==> src/rtl/risc8_regs_pkg.sv <==
// risc8_regs_pkg: shared definitions for the risc8 multi-port register file.
//   - REG_COUNT_DEFAULT : default number of 8-bit registers
//   - SRC_*             : per-output-byte source encodings (RAM lane or bypass lane)
//   - clr_state_e       : clear sequencer state encoding
//   - pick_byte()       : output byte mux shared by every read port
// Optional feature macro: RISC8_REGS_BYPASS_EN (same-edge read-after-write bypass).
package risc8_regs_pkg;

   localparam int unsigned REG_COUNT_DEFAULT = 32;

   localparam logic [1:0] SRC_RAM_LO = 2'd0;
   localparam logic [1:0] SRC_RAM_HI = 2'd1;
   localparam logic [1:0] SRC_BYP_LO = 2'd2;
   localparam logic [1:0] SRC_BYP_HI = 2'd3;

   typedef enum logic {
      StClear = 1'b0,
      StReady = 1'b1
   } clr_state_e;

   function automatic logic [7:0] pick_byte(logic [1:0] src, logic [15:0] ram, logic [15:0] byp);
      logic [7:0] b;
      unique case (src)
         SRC_RAM_LO: b = ram[7:0];
         SRC_RAM_HI: b = ram[15:8];
         SRC_BYP_LO: b = byp[7:0];
         SRC_BYP_HI: b = byp[15:8];
         default:    b = ram[7:0];
      endcase
      return b;
   endfunction

endpackage

==> src/rtl/risc8_regs_rdport.sv <==
// risc8_regs_rdport: one read port of the register file. Holds a private copy of the
// word-organised RAM (written by the shared write port), the registered read word and
// the per-byte source selects, and drives the port's {hi, lo} result.
// Ports:
//   clk, reset            clock, synchronous active-low reset
//   ready                 clear sequence finished; output forced to 0 while low
//   clr_en                current RAM write is a clear write
//   ram_we_lo/hi          byte-lane write enables of the shared write port
//   ram_idx, ram_wdata    word index and data of the shared write port
//   byp_we_lo/hi, byp_idx lanes/word of a core (non-clear) write this edge
//   byp_data              shared bypass latch
//   rd_addr, rd_data      register address in, {hi, lo} result out
// Optional feature macro: RISC8_REGS_BYPASS_EN.
module risc8_regs_rdport
   import risc8_regs_pkg::*;
#(
   parameter int unsigned REG_COUNT = REG_COUNT_DEFAULT,
   localparam int unsigned AW = $clog2(REG_COUNT),
   localparam int unsigned WW = AW - 1
) (
   input  logic          clk,
   input  logic          reset,
   input  logic          ready,
   input  logic          clr_en,
   input  logic          ram_we_lo,
   input  logic          ram_we_hi,
   input  logic [WW-1:0] ram_idx,
   input  logic [15:0]   ram_wdata,
   input  logic          byp_we_lo,
   input  logic          byp_we_hi,
   input  logic [WW-1:0] byp_idx,
   input  logic [15:0]   byp_data,
   input  logic [AW-1:0] rd_addr,
   output logic [15:0]   rd_data
);

   logic [15:0]   mem [REG_COUNT/2];
   logic [WW-1:0] rd_idx;
   logic [15:0]   rd_word_d, rd_word_q;
   logic [1:0]    src_lo_d, src_lo_q;
   logic [1:0]    src_hi_d, src_hi_q;

   assign rd_idx = rd_addr[AW-1:1];

   always_ff @(posedge clk) begin
      if (ram_we_lo) mem[ram_idx][7:0]  <= ram_wdata[7:0];
      if (ram_we_hi) mem[ram_idx][15:8] <= ram_wdata[15:8];
   end

   // A word being cleared on this edge reads back as zero, so the read issued on the
   // final clear edge cannot expose pre-reset contents.
   always_comb begin
      rd_word_d = mem[rd_idx];
      if (clr_en && (ram_idx == rd_idx)) rd_word_d = '0;
   end

`ifdef RISC8_REGS_BYPASS_EN
   logic hit;
   assign hit = (byp_idx == rd_idx);

   // lo byte is R[a]: lane 1 of the pair when a is odd, lane 0 when even.
   // hi byte is always lane 1 of the pair.
   always_comb begin
      src_lo_d = rd_addr[0] ? SRC_RAM_HI : SRC_RAM_LO;
      src_hi_d = SRC_RAM_HI;
      if (hit && byp_we_hi) src_hi_d = SRC_BYP_HI;
      if (rd_addr[0]) begin
         if (hit && byp_we_hi) src_lo_d = SRC_BYP_HI;
      end else begin
         if (hit && byp_we_lo) src_lo_d = SRC_BYP_LO;
      end
   end
`else
   logic unused_byp;
   assign unused_byp = ^{byp_we_lo, byp_we_hi, byp_idx};

   always_comb begin
      src_lo_d = rd_addr[0] ? SRC_RAM_HI : SRC_RAM_LO;
      src_hi_d = SRC_RAM_HI;
   end
`endif

   always_ff @(posedge clk) begin
      if (!reset) begin
         rd_word_q <= '0;
         src_lo_q  <= SRC_RAM_LO;
         src_hi_q  <= SRC_RAM_LO;
      end else begin
         rd_word_q <= rd_word_d;
         src_lo_q  <= src_lo_d;
         src_hi_q  <= src_hi_d;
      end
   end

   always_comb begin
      rd_data = '0;
      if (ready) begin
         rd_data = {pick_byte(src_hi_q, rd_word_q, byp_data),
                    pick_byte(src_lo_q, rd_word_q, byp_data)};
      end
   end

endmodule

==> src/rtl/risc8_regs_mp.sv <==
// risc8_regs_mp: multi-read-port register file for the risc8 core. 8-bit registers are
// stored as 16-bit word pairs; the RAM is replicated per read port and all copies share
// one byte/word write port. A clear sequencer zeroes every word after reset.
// Ports:
//   clk, reset   clock, synchronous active-low reset
//   ready        high once the clear sequence has finished
//   rd_addr      READ_PORTS*AW, port k at [k*AW +: AW]
//   rd_data      READ_PORTS*16, port k at [k*16 +: 16], {hi, lo}
//   wr_en        write strobe (ignored while ready is low)
//   wr_word      1 = 16-bit pair write, 0 = byte write
//   wr_addr      write register address
//   wr_data      write data, byte writes use [7:0]
// Optional feature macro: RISC8_REGS_BYPASS_EN (same-edge read-after-write bypass).
module risc8_regs_mp
   import risc8_regs_pkg::*;
#(
   parameter int unsigned REG_COUNT  = REG_COUNT_DEFAULT,
   parameter int unsigned READ_PORTS = 2,
   localparam int unsigned AW = $clog2(REG_COUNT),
   localparam int unsigned WW = AW - 1
) (
   input  logic                     clk,
   input  logic                     reset,
   output logic                     ready,
   input  logic [READ_PORTS*AW-1:0] rd_addr,
   output logic [READ_PORTS*16-1:0] rd_data,
   input  logic                     wr_en,
   input  logic                     wr_word,
   input  logic [AW-1:0]            wr_addr,
   input  logic [15:0]              wr_data
);

   localparam logic [WW-1:0] LastWord = WW'(REG_COUNT/2 - 1);

   clr_state_e    state_d, state_q;
   logic [WW-1:0] cnt_d, cnt_q;

   logic          clr_en, wr_ok;
   logic          ram_we_lo, ram_we_hi;
   logic [WW-1:0] ram_idx;
   logic [15:0]   ram_wdata;
   logic          byp_we_lo, byp_we_hi;
   logic [15:0]   byp_q;

   always_ff @(posedge clk) begin
      if (!reset) begin
         state_q <= StClear;
         cnt_q   <= '0;
      end else begin
         state_q <= state_d;
         cnt_q   <= cnt_d;
      end
   end

   always_comb begin
      state_d = state_q;
      cnt_d   = cnt_q;
      unique case (state_q)
         StClear: begin
            cnt_d = cnt_q + 1'b1;
            if (cnt_q == LastWord) state_d = StReady;
         end
         StReady: state_d = StReady;
         default: state_d = StClear;
      endcase
   end

   assign ready  = (state_q == StReady);
   assign clr_en = (state_q == StClear) && reset;
   assign wr_ok  = (state_q == StReady) && reset && wr_en;

   // Byte writes replicate the byte into both lanes so the bypass latch can serve either.
   always_comb begin
      ram_we_lo = 1'b0;
      ram_we_hi = 1'b0;
      ram_idx   = wr_addr[AW-1:1];
      ram_wdata = wr_word ? wr_data : {wr_data[7:0], wr_data[7:0]};
      if (clr_en) begin
         ram_we_lo = 1'b1;
         ram_we_hi = 1'b1;
         ram_idx   = cnt_q;
         ram_wdata = '0;
      end else if (wr_ok) begin
         ram_we_lo = wr_word | ~wr_addr[0];
         ram_we_hi = wr_word | wr_addr[0];
      end
   end

   assign byp_we_lo = wr_ok & ram_we_lo;
   assign byp_we_hi = wr_ok & ram_we_hi;

`ifdef RISC8_REGS_BYPASS_EN
   always_ff @(posedge clk) begin
      if (!reset) begin
         byp_q <= '0;
      end else if (wr_ok) begin
         byp_q <= ram_wdata;
      end
   end
`else
   assign byp_q = '0;
`endif

   for (genvar k = 0; k < READ_PORTS; k++) begin : g_port
      risc8_regs_rdport #(
         .REG_COUNT(REG_COUNT)
      ) u_rdport (
         .clk       (clk),
         .reset     (reset),
         .ready     (ready),
         .clr_en    (clr_en),
         .ram_we_lo (ram_we_lo),
         .ram_we_hi (ram_we_hi),
         .ram_idx   (ram_idx),
         .ram_wdata (ram_wdata),
         .byp_we_lo (byp_we_lo),
         .byp_we_hi (byp_we_hi),
         .byp_idx   (ram_idx),
         .byp_data  (byp_q),
         .rd_addr   (rd_addr[k*AW +: AW]),
         .rd_data   (rd_data[k*16 +: 16])
      );
   end

endmodule

==> config.mk <==
export PLATFORM = ihp-sg13g2
export DESIGN_NAME = risc8_regs_mp
export DESIGN_NICKNAME = d
export VERILOG_FILES = /design/src/rtl/risc8_regs_pkg.sv /design/src/rtl/risc8_regs_rdport.sv /design/src/rtl/risc8_regs_mp.sv
export SDC_FILE = /design/constraint.sdc
export NUM_CORES = 1
export LEC_CHECK = 0
export BUFFER_PORTS_ARGS = -buffer_cell sg13g2_buf_2
export CAP_MARGIN = 20
export CORE_ASPECT_RATIO = 0.6
export CORE_MARGIN = 20
export CORE_UTILIZATION = 40
export DETAILED_ROUTE_END_ITERATION = 8
export PLACE_DENSITY = 0.59
export SYNTH_ARGS = -nofsm -noshare
export SYNTH_HDL_FRONTEND = slang
export SYNTH_SLANG_ARGS = --single-unit
export TNS_END_PERCENT = 50
==> constraint.sdc <==
create_clock -name clk -period 3.7 [get_ports clk]
set_input_delay 0.37 -clock clk [delete_from_list [all_inputs] [get_ports clk]]
set_output_delay 0.37 -clock clk [all_outputs]
set_load 0.02 [all_outputs]
==> ihp-sg13g2_excerpts/config.mk <==
# From ihp-sg13g2/config.mk (excerpt)
# A value set with ?= is a default, which the design's own settings replace.
export DONT_USE_CELLS += \
sg13g2_lgcp_1 \
sg13g2_sighold \
sg13g2_slgcp_1 \
sg13g2_dfrbp_2
export CORE_MARGIN ?= 17.5
export PLACE_DENSITY ?= 0.65
export MIN_ROUTING_LAYER    ?= Metal2
export MAX_ROUTING_LAYER    ?= Metal5
==> ihp-sg13g2_excerpts/tech.lef <==
# From ihp-sg13g2/lef/sg13g2_tech.lef (excerpt)
LAYER Metal1
  TYPE ROUTING ;
  DIRECTION HORIZONTAL ;
  PITCH 0.42 ;
  WIDTH 0.16 ;
END Metal1
LAYER Metal2
  TYPE ROUTING ;
  DIRECTION VERTICAL ;
  PITCH 0.48 ;
  WIDTH 0.20 ;
END Metal2
LAYER Metal3
  TYPE ROUTING ;
  DIRECTION HORIZONTAL ;
  PITCH 0.42 ;
  WIDTH 0.20 ;
END Metal3
LAYER Metal4
  TYPE ROUTING ;
  DIRECTION VERTICAL ;
  PITCH 0.48 ;
  WIDTH 0.20 ;
END Metal4
LAYER Metal5
  TYPE ROUTING ;
  DIRECTION HORIZONTAL ;
  PITCH 0.42 ;
  WIDTH 0.20 ;
END Metal5
# From ihp-sg13g2/lef/sg13g2_stdcell.lef (excerpt)
SITE CoreSite
  CLASS CORE ;
  SIZE 0.48 BY 3.78 ;
END CoreSite
==> ihp-sg13g2_excerpts/setRC.tcl <==
# From ihp-sg13g2/setRC.tcl (excerpt)
# Resistance in kohm and capacitance in pF, per um of wire. Final timing uses extracted values instead.
set_layer_rc -layer Metal2 -resistance 2.53519E-03 -capacitance 1.69121E-04
set_layer_rc -layer Metal3 -resistance 1.54329E-03 -capacitance 1.82832E-04
set_layer_rc -layer Metal4 -resistance 6.31424E-04 -capacitance 1.66454E-04
set_layer_rc -layer Metal5 -resistance 6.84051E-04 -capacitance 8.57431E-05
set_wire_rc -signal -resistance 2.07259E-03 -capacitance 1.73072E-04
set_wire_rc -clock -resistance 2.48603E-03 -capacitance 1.44812E-04
==> ihp-sg13g2_excerpts/cells.lib <==
/* An excerpt, not the whole library; the values are those that the flow read. Cells: for some kinds
   of gate, the type with the most total area after synthesis of run 1. Some cells of the worst
   setup path after synthesis of run 1 are included. Some of that path's arcs have their delay
   table, with only the index points near the path's slews and loads. Where several tables fit an
   arc's edges, the slowest sets its delay; tables that set no delay on this path are left out.
   Other cells, attributes and tables are omitted. */
/* ihp-sg13g2/lib/sg13g2_stdcell_typ_1p20V_25C.lib */
library (sg13g2_stdcell_typ_1p20V_25C) {
  delay_model : table_lookup;
  capacitive_load_unit (1,pf);
  leakage_power_unit : "1pW";
  time_unit : "1ns";
  voltage_unit : "1V";
  nom_temperature : 25;
  nom_voltage : 1.2;
  operating_conditions (sg13g2_stdcell_typ_1p20V_25C) {
    process : 1;
    temperature : 25;
    voltage : 1.2;
  }
  lu_table_template (TIMING_DELAY_7x7ds1) {
    variable_1 : input_net_transition;
    variable_2 : total_output_net_capacitance;
  }
  cell (sg13g2_a221oi_1) {
    area : 14.5152;
    pin (Y) {
      direction : "output";
      function : "!((A1*A2)+(B1*B2)+C1)";
      timing () {
        related_pin : "A1";
        timing_sense : negative_unate;
        timing_type : combinational;
        when : "(A2 * B1 * !B2 * !C1)";
        cell_rise (TIMING_DELAY_7x7ds1) {
          index_1 ("0.0186, 0.0966, 0.174");
          index_2 ("0.001, 0.0234");
          values ( \
            "0.10679, 0.30735", \
            "0.135137, 0.3378", \
            "0.154811, 0.360753" \
          );
        }
      }
    }
    pin (A1) {
      direction : "input";
      capacitance : 0.00296655;
    }
    pin (A2) {
      direction : "input";
      capacitance : 0.00300247;
    }
    pin (B1) {
      direction : "input";
      capacitance : 0.00292453;
    }
    pin (B2) {
      direction : "input";
      capacitance : 0.00302059;
    }
    pin (C1) {
      direction : "input";
      capacitance : 0.0028559;
    }
  }
  cell (sg13g2_a22oi_1) {
    area : 10.8486;
    cell_leakage_power : 138.865;
    pin (Y) {
      direction : "output";
      function : "!((A1*A2)+(B1*B2))";
    }
    pin (A1) {
      direction : "input";
      capacitance : 0.00310361;
    }
    pin (A2) {
      direction : "input";
      capacitance : 0.00309569;
    }
    pin (B1) {
      direction : "input";
      capacitance : 0.00303787;
    }
    pin (B2) {
      direction : "input";
      capacitance : 0.00301539;
    }
  }
  cell (sg13g2_buf_16) {
    area : 45.36;
    pin (X) {
      direction : "output";
      function : "A";
      timing () {
        related_pin : "A";
        timing_sense : positive_unate;
        timing_type : combinational;
        cell_fall (TIMING_DELAY_7x7ds1) {
          index_1 ("0.0186, 0.0966");
          index_2 ("0.001, 0.3744");
          values ( \
            "0.0631229, 0.12956", \
            "0.100157, 0.167888" \
          );
        }
      }
    }
    pin (A) {
      direction : "input";
      capacitance : 0.0170499;
    }
  }
  cell (sg13g2_buf_4) {
    area : 14.5152;
    cell_leakage_power : 337.354;
    pin (X) {
      direction : "output";
      function : "A";
    }
    pin (A) {
      direction : "input";
      capacitance : 0.00370215;
    }
  }
  cell (sg13g2_dfrbpq_1) {
    area : 48.9888;
    cell_leakage_power : 510.516;
    pin (Q) {
      direction : "output";
      function : "IQ";
      timing () {
        related_pin : "CLK";
        timing_sense : non_unate;
        timing_type : rising_edge;
        cell_rise (TIMING_DELAY_7x7ds1) {
          index_1 ("0.0186, 0.0966");
          index_2 ("0.0234, 0.039");
          values ( \
            "0.221556, 0.264872", \
            "0.259702, 0.303134" \
          );
        }
      }
    }
    pin (CLK) {
      direction : "input";
      capacitance : 0.00276968;
    }
    pin (D) {
      direction : "input";
      capacitance : 0.00141962;
    }
    pin (RESET_B) {
      direction : "input";
      capacitance : 0.00508666;
    }
    ff (IQ,IQN) {
      clear : "RESET_B'";
      clocked_on : "CLK";
      next_state : "D";
    }
  }
  cell (sg13g2_mux2_1) {
    area : 18.144;
    pin (X) {
      direction : "output";
      function : "(!S*A0)+(S*A1)";
      timing () {
        related_pin : "S";
        timing_sense : negative_unate;
        timing_type : combinational;
        when : "(A0 * !A1)";
        cell_fall (TIMING_DELAY_7x7ds1) {
          index_1 ("0.0186, 0.0966, 0.174");
          index_2 ("0.001, 0.0234, 0.039");
          values ( \
            "0.138607, 0.204684, 0.240811", \
            "0.171992, 0.237997, 0.274246", \
            "0.193266, 0.259153, 0.295551" \
          );
        }
      }
    }
    pin (A0) {
      direction : "input";
      capacitance : 0.00278055;
    }
    pin (A1) {
      direction : "input";
      capacitance : 0.00288461;
    }
    pin (S) {
      direction : "input";
      capacitance : 0.00505031;
    }
  }
  cell (sg13g2_mux4_1) {
    area : 38.1024;
    cell_leakage_power : 464.975;
    pin (X) {
      direction : "output";
      function : "(A0*(!S0*!S1))+(A1*(S0*!S1))+(A2*(!S0*S1))+(A3*(S0*S1))";
    }
    pin (A0) {
      direction : "input";
      capacitance : 0.0027824;
    }
    pin (A1) {
      direction : "input";
      capacitance : 0.00275974;
    }
    pin (A2) {
      direction : "input";
      capacitance : 0.00278105;
    }
    pin (A3) {
      direction : "input";
      capacitance : 0.00284281;
    }
    pin (S0) {
      direction : "input";
      capacitance : 0.00824878;
    }
    pin (S1) {
      direction : "input";
      capacitance : 0.00501805;
    }
  }
  cell (sg13g2_nand2b_1) {
    area : 9.072;
    cell_leakage_power : 128.618;
    pin (Y) {
      direction : "output";
      function : "!(!A_N*B)";
    }
    pin (A_N) {
      direction : "input";
      capacitance : 0.00224218;
    }
    pin (B) {
      direction : "input";
      capacitance : 0.00302537;
    }
  }
  cell (sg13g2_nand2b_2) {
    area : 14.5152;
    pin (Y) {
      direction : "output";
      function : "!(!A_N*B)";
      timing () {
        related_pin : "A_N";
        timing_sense : positive_unate;
        timing_type : combinational;
        cell_rise (TIMING_DELAY_7x7ds1) {
          index_1 ("0.0186, 0.0966");
          index_2 ("0.001, 0.0468");
          values ( \
            "0.0679004, 0.13623", \
            "0.107314, 0.176272" \
          );
        }
      }
    }
    pin (A_N) {
      direction : "input";
      capacitance : 0.00219968;
    }
    pin (B) {
      direction : "input";
      capacitance : 0.00561566;
    }
  }
}
The excerpt's cells in the synthesized netlist of run 1 --
Cells by type:
- dfrbpq_1 | number 296, total area 14500.7 um^2
- mux4_1 | number 128, total area 4877.1 um^2
- mux2_1 | number 266, total area 4826.3 um^2
- buf_4 | number 55, total area 798.3 um^2
- a22oi_1 | number 64, total area 694.3 um^2
- a221oi_1 | number 32, total area 464.5 um^2
- nand2b_1 | number 41, total area 372.0 um^2
- buf_16 | number 4, total area 181.4 um^2
- nand2b_2 | number 1, total area 14.5 um^2
- other types (20) | number 291, total area 2625.4 um^2
- total | number 1178, total area 29354.6 um^2

Slew, load and delay along the worst setup path after synthesis of run 1 --
Ideal clock, no wire load.
Start of the path: path kind flip-flop to flip-flop, clock arrival at the launching flip-flop 0.0000 ns
Arcs:
- dfrbpq_1 | arc CLK to Q, transitions rise to rise, input slew 0.0000 ns, load 0.0373 pF, arc delay 0.2511 ns
- buf_16 | arc A to X, transitions rise to rise, input slew 0.1589 ns, load 0.0229 pF, arc delay 0.1178 ns
- nand2b_2 | arc A_N to Y, transitions rise to rise, input slew 0.0266 ns, load 0.0087 pF, arc delay 0.0834 ns
- buf_8 | arc A to X, transitions rise to rise, input slew 0.0359 ns, load 0.0581 pF, arc delay 0.0867 ns
- buf_16 | arc A to X, transitions rise to rise, input slew 0.0426 ns, load 0.0309 pF, arc delay 0.0735 ns
- mux2_1 | arc S to X, transitions rise to fall, input slew 0.0228 ns, load 0.0051 pF, arc delay 0.1524 ns
- xnor2_1 | arc B to Y, transitions fall to fall, input slew 0.0417 ns, load 0.0036 pF, arc delay 0.0919 ns
- buf_4 | arc A to X, transitions fall to fall, input slew 0.0438 ns, load 0.0347 pF, arc delay 0.0980 ns
- buf_16 | arc A to X, transitions fall to fall, input slew 0.0416 ns, load 0.0299 pF, arc delay 0.0792 ns
- a221oi_1 | arc A1 to Y, transitions fall to rise, input slew 0.0224 ns, load 0.0014 pF, arc delay 0.1118 ns
End of the path: data arrival time 1.1459 ns, required time 3.5616 ns, path slack 2.4157 ns

==> results.json, run 1 <==
{
  "clk-insertion-delay-late_ns": 0.28,
  "min_period_ns": 2.268,
  "drc": 0,
  "dieArea_um2": 97380,
  "crit_path_frequent_cell": "mux2_1",
  "worst_pin_slew_ns": 1.161,
  "required_ns": 3.85,
  "cp_slowest_stage_delay_ns": 0.92,
  "setup_tns_ns": 0,
  "drv_fanout": 0,
  "synth_cell_type_count": 29,
  "synth_cells": 1178,
  "cts_buffers": 46,
  "startpoint_type": "flop",
  "maxCapViolCount": 0,
  "tap-cell-count": 0,
  "final-setup-viol-count": 0,
  "cts_resized": 0,
  "grt_pass1_wl_um": 99030,
  "drv_slew": 0,
  "clock-root-buffer": "buf_16",
  "path_buf_inv": 1,
  "fin_crit_sh": 0.6129,
  "clockPowerShare": 0.310,
  "die_y_um": 249.8,
  "viasPerCell": 6.661,
  "wl_per_cell_um": 45.40,
  "internal_power_w": 0.007694,
  "p_sw_w": 0.001778,
  "critPathKind": "reg -> reg",
  "rows": 54,
  "io_buffers": 67,
  "clk_pin_slew_ns": 0.03,
  "grt_overflow": 0,
  "ioPinCount": 68,
  "ir_drop_mv": 3.784,
  "max_freq_ghz": 0.4409,
  "ant_nets": 0,
  "rsz0062_at_grt": "no",
  "nets": 1590,
  "layout_common_cells": "dfrbpq_1, tiehi, mux2_1",
  "slowest_stage": "nand4_1",
  "yosys_register_bits": 296,
  "drtPass1Iterations": 4,
  "outcome": "complete, no violations",
  "swShare": 0.1876,
  "num_vias": 10370,
  "initial_utilization": 0.4116,
  "global_route.usage.total": 0.09409,
  "syn_avg_cell_area_um2": 24.92,
  "yosysSeqAreaShare": 0.4940,
  "die_width_um": 389.7,
  "whs_ns": 0.2530,
  "layout-drive-gt1-share": 0.07648,
  "place_congestion": 0.5311,
  "p_seq_frac": 0.574,
  "synth_warnings": 1,
  "utilization": 0.4677,
  "hold_class": "in -> reg",
  "grt_pass1_vias": 11460,
  "wl_um": 70640,
  "drtIter0Drc": 541,
  "ctsHtreeMaxLevel": 3,
  "hold_buffers": 0,
  "synth_area_um2": 29360,
  "area_growth_pct": 13.63,
  "path_delay_family": "simple AND/OR/NAND/NOR gates",
  "slew_headroom": 0.5370,
  "clock_path_buffers": 3,
  "crit_fanout": 8,
  "power_density_nw_per_um2": 284.0,
  "coreArea_um2": 71330,
  "crit_arrival_ns": 2.42,
  "tritoncts": "done",
  "combPwrFrac": 0.117,
  "post-cts-setup-buffers": 0,
  "antenna_found_initial": 0,
  "finalHoldViolations": 0,
  "critPathCaptureType": "flop",
  "diodes": 0,
  "crit_chain": "nand2b_2 -> buf_1 -> mux2_1 -> nand4_1 -> mux2_1",
  "grt_max_degree": 9,
  "p_leak_nw": 2588,
  "worst_clock_skew_ns": 0.006798,
  "dpl.hpwl_um": 54910,
  "cts.sinks": 296
}
## worst reg2reg max path: cells and delay by family, from the launching register on
family,cells,stage delay [ns]
buffers and inverters,1,0.22
flip-flops,1,0.28
multiplexers,2,0.55
AND/OR/NAND/NOR,2,1.09
## final timing paths
check	startpoint	endpoint	slack (ns)	cells past startpoint
worst max register to register	ready	g_port[1].u_rdport.mem[4][0]	1.43	5
worst max-delay path	ready	g_port[1].u_rdport.mem[4][0]	1.43	5
worst min register to register	g_port[1].u_rdport.mem[10][0]	g_port[1].u_rdport.mem[10][0]	0.33	1
worst min-delay path	rd_addr[0]	g_port[0].u_rdport.src_lo_q[0]	0.25	2
## cells in the mapped netlist
master    instances  area share
buf_1            36      0.0089
nor2b_1          19      0.0059
tiehi             1     0.00025
nor2_1           14      0.0035
buf_8             4      0.0032
nand2_1          41       0.010
xnor2_1           3      0.0015
a21oi_1          42       0.013
mux4_1          128        0.17
a22oi_1          64       0.024
nand2b_2          1     0.00049
nand3_1          17      0.0053
dfrbpq_1        296        0.49
and2_1           19      0.0059
buf_2            63       0.019
and3_1            1     0.00043
inv_2             1     0.00025
inv_1             1     0.00019
mux2_1          266        0.16
xor2_1            8      0.0040
nor4_1            2     0.00074
buf_4            55       0.027
a221oi_1         32       0.016
nor3_1            1     0.00031
nand2b_1         41       0.013
buf_16            4      0.0062
o21ai_1           1     0.00031
a21o_1            1     0.00043
nand4_1          16      0.0059
## cell families (layout without fill, tap and decap cells)
kind of cell / count (synthesis) / count (layout) / share of synthesized area
buf+inv: 164 / 247 / 0.06539
other cells: 1 / 296 / 0.0002472
mux: 394 / 394 / 0.3306
flops: 296 / 296 / 0.4940
xor+xnor: 11 / 11 / 0.005439
simple gates: 172 / 172 / 0.05118
compound gates: 140 / 140 / 0.05320
## power by group through the flow
stage / clock network (W) / logic, W / registers, W
after floorplan: 0 / 0.000899 / 0.00532
after detailed placement: 0 / 0.00109 / 0.00547
after CTS: 0.00294 / 0.00109 / 0.00544
final: 0.00293 / 0.00110 / 0.00544
after global routing: 0.00306 / 0.00118 / 0.00549
after global placement: 0 / 0.00107 / 0.00546
## per-stage QoR
stage          std cells  instance area, um2  power, W  setup slack, ns
3_5_place_dp        1507               31140  0.006557            1.237
6_report            1556               33360  0.009475            1.432
3_3_place_gp        1507               31140  0.006534            1.303
2_1_floorplan       1473               31500  0.006219            2.416
5_1_grt             1556               33360  0.009731            1.305
4_1_cts             1556               33360  0.009471            1.471
## area by class of cell
| class | count | area [um2] |
|---|---|---|
| Fill cell | 3942 | 37970 |
| Clock buffer | 49 | 2223 |
| Sequential cell | 296 | 14500 |
| Timing Repair Buffer | 196 | 1546 |
| Multi-Input combinational cell | 717 | 12930 |
| Inverter | 2 | 12.70 |
| Tie cell | 296 | 2148 |
## metal layers
layer	wire length, um	up-vias	GRT usage
Metal2	28860	4867	0.1792
Metal3	40050	227	0.1919
Metal1	-	5262	-
Metal5	188	-	0.0008313
Metal4	1545	9	0.001624
## state kept, by name, summed over array words and instances, names as in the netlist
| register | cells |
|---|---|
| g_port.u_rdport.src_lo_q | 2 |
| ready | 1 |
| cnt_q | 4 |
| g_port.u_rdport.src_hi_q | 1 |
| g_port.u_rdport.rd_word_q | 32 |
| g_port.u_rdport.mem | 256 |
No activity file was read; power rests on OpenSTA's default activity.
==> run 2: changes to the inputs <==
--- a/config.mk
+++ b/config.mk
@@ -5,13 +5,14 @@
 export SDC_FILE = /design/constraint.sdc
 export NUM_CORES = 1
 export LEC_CHECK = 0
+export ABC_AREA = 1
 export BUFFER_PORTS_ARGS = -buffer_cell sg13g2_buf_2
 export CAP_MARGIN = 20
 export CORE_ASPECT_RATIO = 0.6
 export CORE_MARGIN = 20
 export CORE_UTILIZATION = 40
 export DETAILED_ROUTE_END_ITERATION = 8
-export PLACE_DENSITY = 0.59
+export PLACE_DENSITY = 0.61
 export SYNTH_ARGS = -nofsm -noshare
 export SYNTH_HDL_FRONTEND = slang
 export SYNTH_SLANG_ARGS = --single-unit
==> constraint.sdc (replaced) <==
create_clock -name clk -period 1.9 [get_ports clk]
set_input_delay 0.19 -clock clk [delete_from_list [all_inputs] [get_ports clk]]
set_output_delay 0.19 -clock clk [all_outputs]
set_load 0.02 [all_outputs]
==> results.json, run 2 <==
{
  "outcome": "complete, no violations",
  "p_leak_nw": 2974,
  "nets": 3235,
  "ctsHtreeMaxLevel": 3,
  "cts.sinks": 296,
  "largest_reg_flops": 256,
  "clk-insertion-delay-late_ns": 0.29,
  "fin_crit_sh": 0.9299,
  "synth_most_common_cell": "nand2_1",
  "rows": 59,
  "ant_nets": 0,
  "viasPerCell": 5.705,
  "diodes": 0,
  "largest_registers": "g_port.u_rdport.mem (256), g_port.u_rdport.rd_word_q (32), cnt_q (4)",
  "setup_tns_ns": 0,
  "grt_max_degree": 9,
  "drv_fanout": 0,
  "grt_overflow": 0,
  "layout-drive-gt1-share": 0.09216,
  "maxCapViolCount": 0,
  "tap-cell-count": 0,
  "synth_comb_area_leader": "simple AND/OR/NAND/NOR gates",
  "combPwrFrac": 0.140,
  "r2r_start": "ready",
  "synth_mux_area_frac": 0,
  "worst_pin_slew_ns": 0.4019,
  "largest-register": "g_port.u_rdport.mem",
  "stdcell_area_um2": 39330,
  "die_y_um": 267.6,
  "hold_class": "in -> reg",
  "yosysSeqAreaShare": 0.4198,
  "clock_path_buffers": 3,
  "cts_buffers": 46,
  "num_vias": 18260,
  "min_period_ns": 1.767,
  "ioPinCount": 68,
  "wl_per_cell_um": 28.83,
  "synth_area_um2": 34540,
  "critPathKind": "reg -> reg",
  "synthTopCellsByArea": "dfrbpq_1, nand2_1, nand3_1",
  "hp-start": "rd_addr[0]",
  "p_seq_frac": 0.553,
  "synthTopCellsByCount": "nand2_1, nand3_1, dfrbpq_1",
  "p_sw_w": 0.004184,
  "layout_common_cells": "nand2_1, nand3_1, dfrbpq_1, tiehi, inv_1",
  "grt_pass1_vias": 18600,
  "power_density_nw_per_um2": 476.1,
  "internal_power_w": 0.01454,
  "drtPass1Iterations": 5,
  "critPathCaptureType": "flop",
  "dpl.hpwl_um": 76400,
  "global_route.usage.total": 0.1045,
  "yosys.area_share.simple": 0.3882,
  "slew_headroom": 0.8397,
  "area_growth_pct": 13.86,
  "synth_xor_area_frac": 0.0004202,
  "max_freq_ghz": 0.5660,
  "rsz0062_at_grt": "yes",
  "clock-root-buffer": "buf_16",
  "synth_largest_area_cell": "dfrbpq_1",
  "clockPowerShare": 0.307,
  "ir_drop_mv": 29.29,
  "syn_avg_cell_area_um2": 12.78,
  "synth_warnings": 1,
  "startpoint_type": "flop",
  "synth_top_area_frac": 0.4198,
  "clk_pin_slew_ns": 0.03,
  "wl_um": 92300,
  "initial_utilization": 0.4085,
  "io_buffers": 67,
  "final-setup-viol-count": 0,
  "antenna_found_initial": 0,
  "ys.flop_type": "dfrbpq_1",
  "drc": 0,
  "dieArea_um2": 112200,
  "crit_fanout": 8,
  "place_area_um2": 37040,
  "whs_ns": 0.08286,
  "drtIter0Drc": 790,
  "coreArea_um2": 84570,
  "tritoncts": "done",
  "required_ns": 2.06,
  "crit_arrival_ns": 1.93,
  "drv_slew": 0,
  "synth_cell_type_count": 27,
  "synth_compound_area_frac": 0.06645,
  "final_common_cell": "nand2_1",
  "grt_pass1_wl_um": 135900,
  "synth_cells": 2703,
  "nFillCells": 5288,
  "cp-startpoint": "ready",
  "power_w": 0.01872,
  "place_congestion": 0.5705,
  "worst_clock_skew_ns": 0.01452,
  "finalHoldViolations": 0,
  "swShare": 0.2235,
  "yosys_register_bits": 296,
  "die_width_um": 419.4
}
run 2: changes by cell type after synthesis, sizes merged, moves of 128 or more:
cell   delta
nand2  +1015
o21ai   +211
inv     +265
mux4    -128
mux2    -266
nand3   +440
run 2: metal layers:
layer | vias to the layer above | wire (um) | track usage
Metal1 | 9412 | - | -
Metal2 | 8227 | 35880 | 0.1884
Metal3 | 592 | 52390 | 0.2198
Metal4 | 30 | 3094 | 0.001749
Metal5 | - | 936 | 0.003028
run 2: through the flow:
step / cells / utilization / setup slack, ns
3_5_place_dp: 3146 / 0.4380 / 0.09671
6_report: 3201 / 0.4651 / 0.1333
2_1_floorplan: 2998 / - / 0.5794
3_3_place_gp: 3146 / 0.4380 / 0.1329
4_1_cts: 3196 / 0.4645 / 0.09611
5_1_grt: 3201 / 0.4651 / -0.003998
run 2: logic make-up after synthesis:
family | after synthesis
flops | 296
xor+xnor | 1
simple gates | 1664
buf+inv | 488
compound gates | 253
other cells | 1
run 2: layout make-up:
class	instances	area, um2	area share
tie cells	296	2148	0.05462
repair buffers	375	3231	0.08216
multi-input cells	1918	15720	0.3998
flip-flops and latches	296	14500	0.3687
inverters	267	1504	0.03825
clock buffers	49	2223	0.05651
run 2: worst paths after layout:
kind	endpoint	slack [ns]	depth (start not counted)
min	g_port[0].u_rdport.src_lo_q[0]	0.08	3
max reg2reg	g_port[1].u_rdport.mem[6][1]	0.13	12
min reg2reg	g_port[1].u_rdport.mem[5][7]	0.28	2
max	g_port[1].u_rdport.mem[6][1]	0.13	12
run 2: power by group through the flow:
stage	Sequential, W	Clock [W]	Combinational, W
2_1_floorplan	0.0102	0	0.00186
3_3_place_gp	0.0104	0	0.00247
3_5_place_dp	0.0104	0	0.00254
4_1_cts	0.0104	0.00578	0.00256
5_1_grt	0.0104	0.00602	0.00292
6_report	0.0104	0.00575	0.00261
run 2: timing repair:
action                                 CTS  global route
resized for setup                        0             1
setup buffers                            0             5
endpoints found under the hold margin    1             0
setup endpoints to repair                0            10
hold buffers                             1             0
run 2: worst max-delay path, cell delays in order (launching register included):
cell and delay, ns:
dfrbpq_1 0.35, inv_16 0.06, nand2_2 0.08, buf_1 0.14, nand2_2 0.09, nand2_2 0.10
inv_4 0.06, nor2_2 0.11, inv_4 0.06, nor2_2 0.19, buf_1 0.23, nand3_1 0.12
nand2_1 0.06
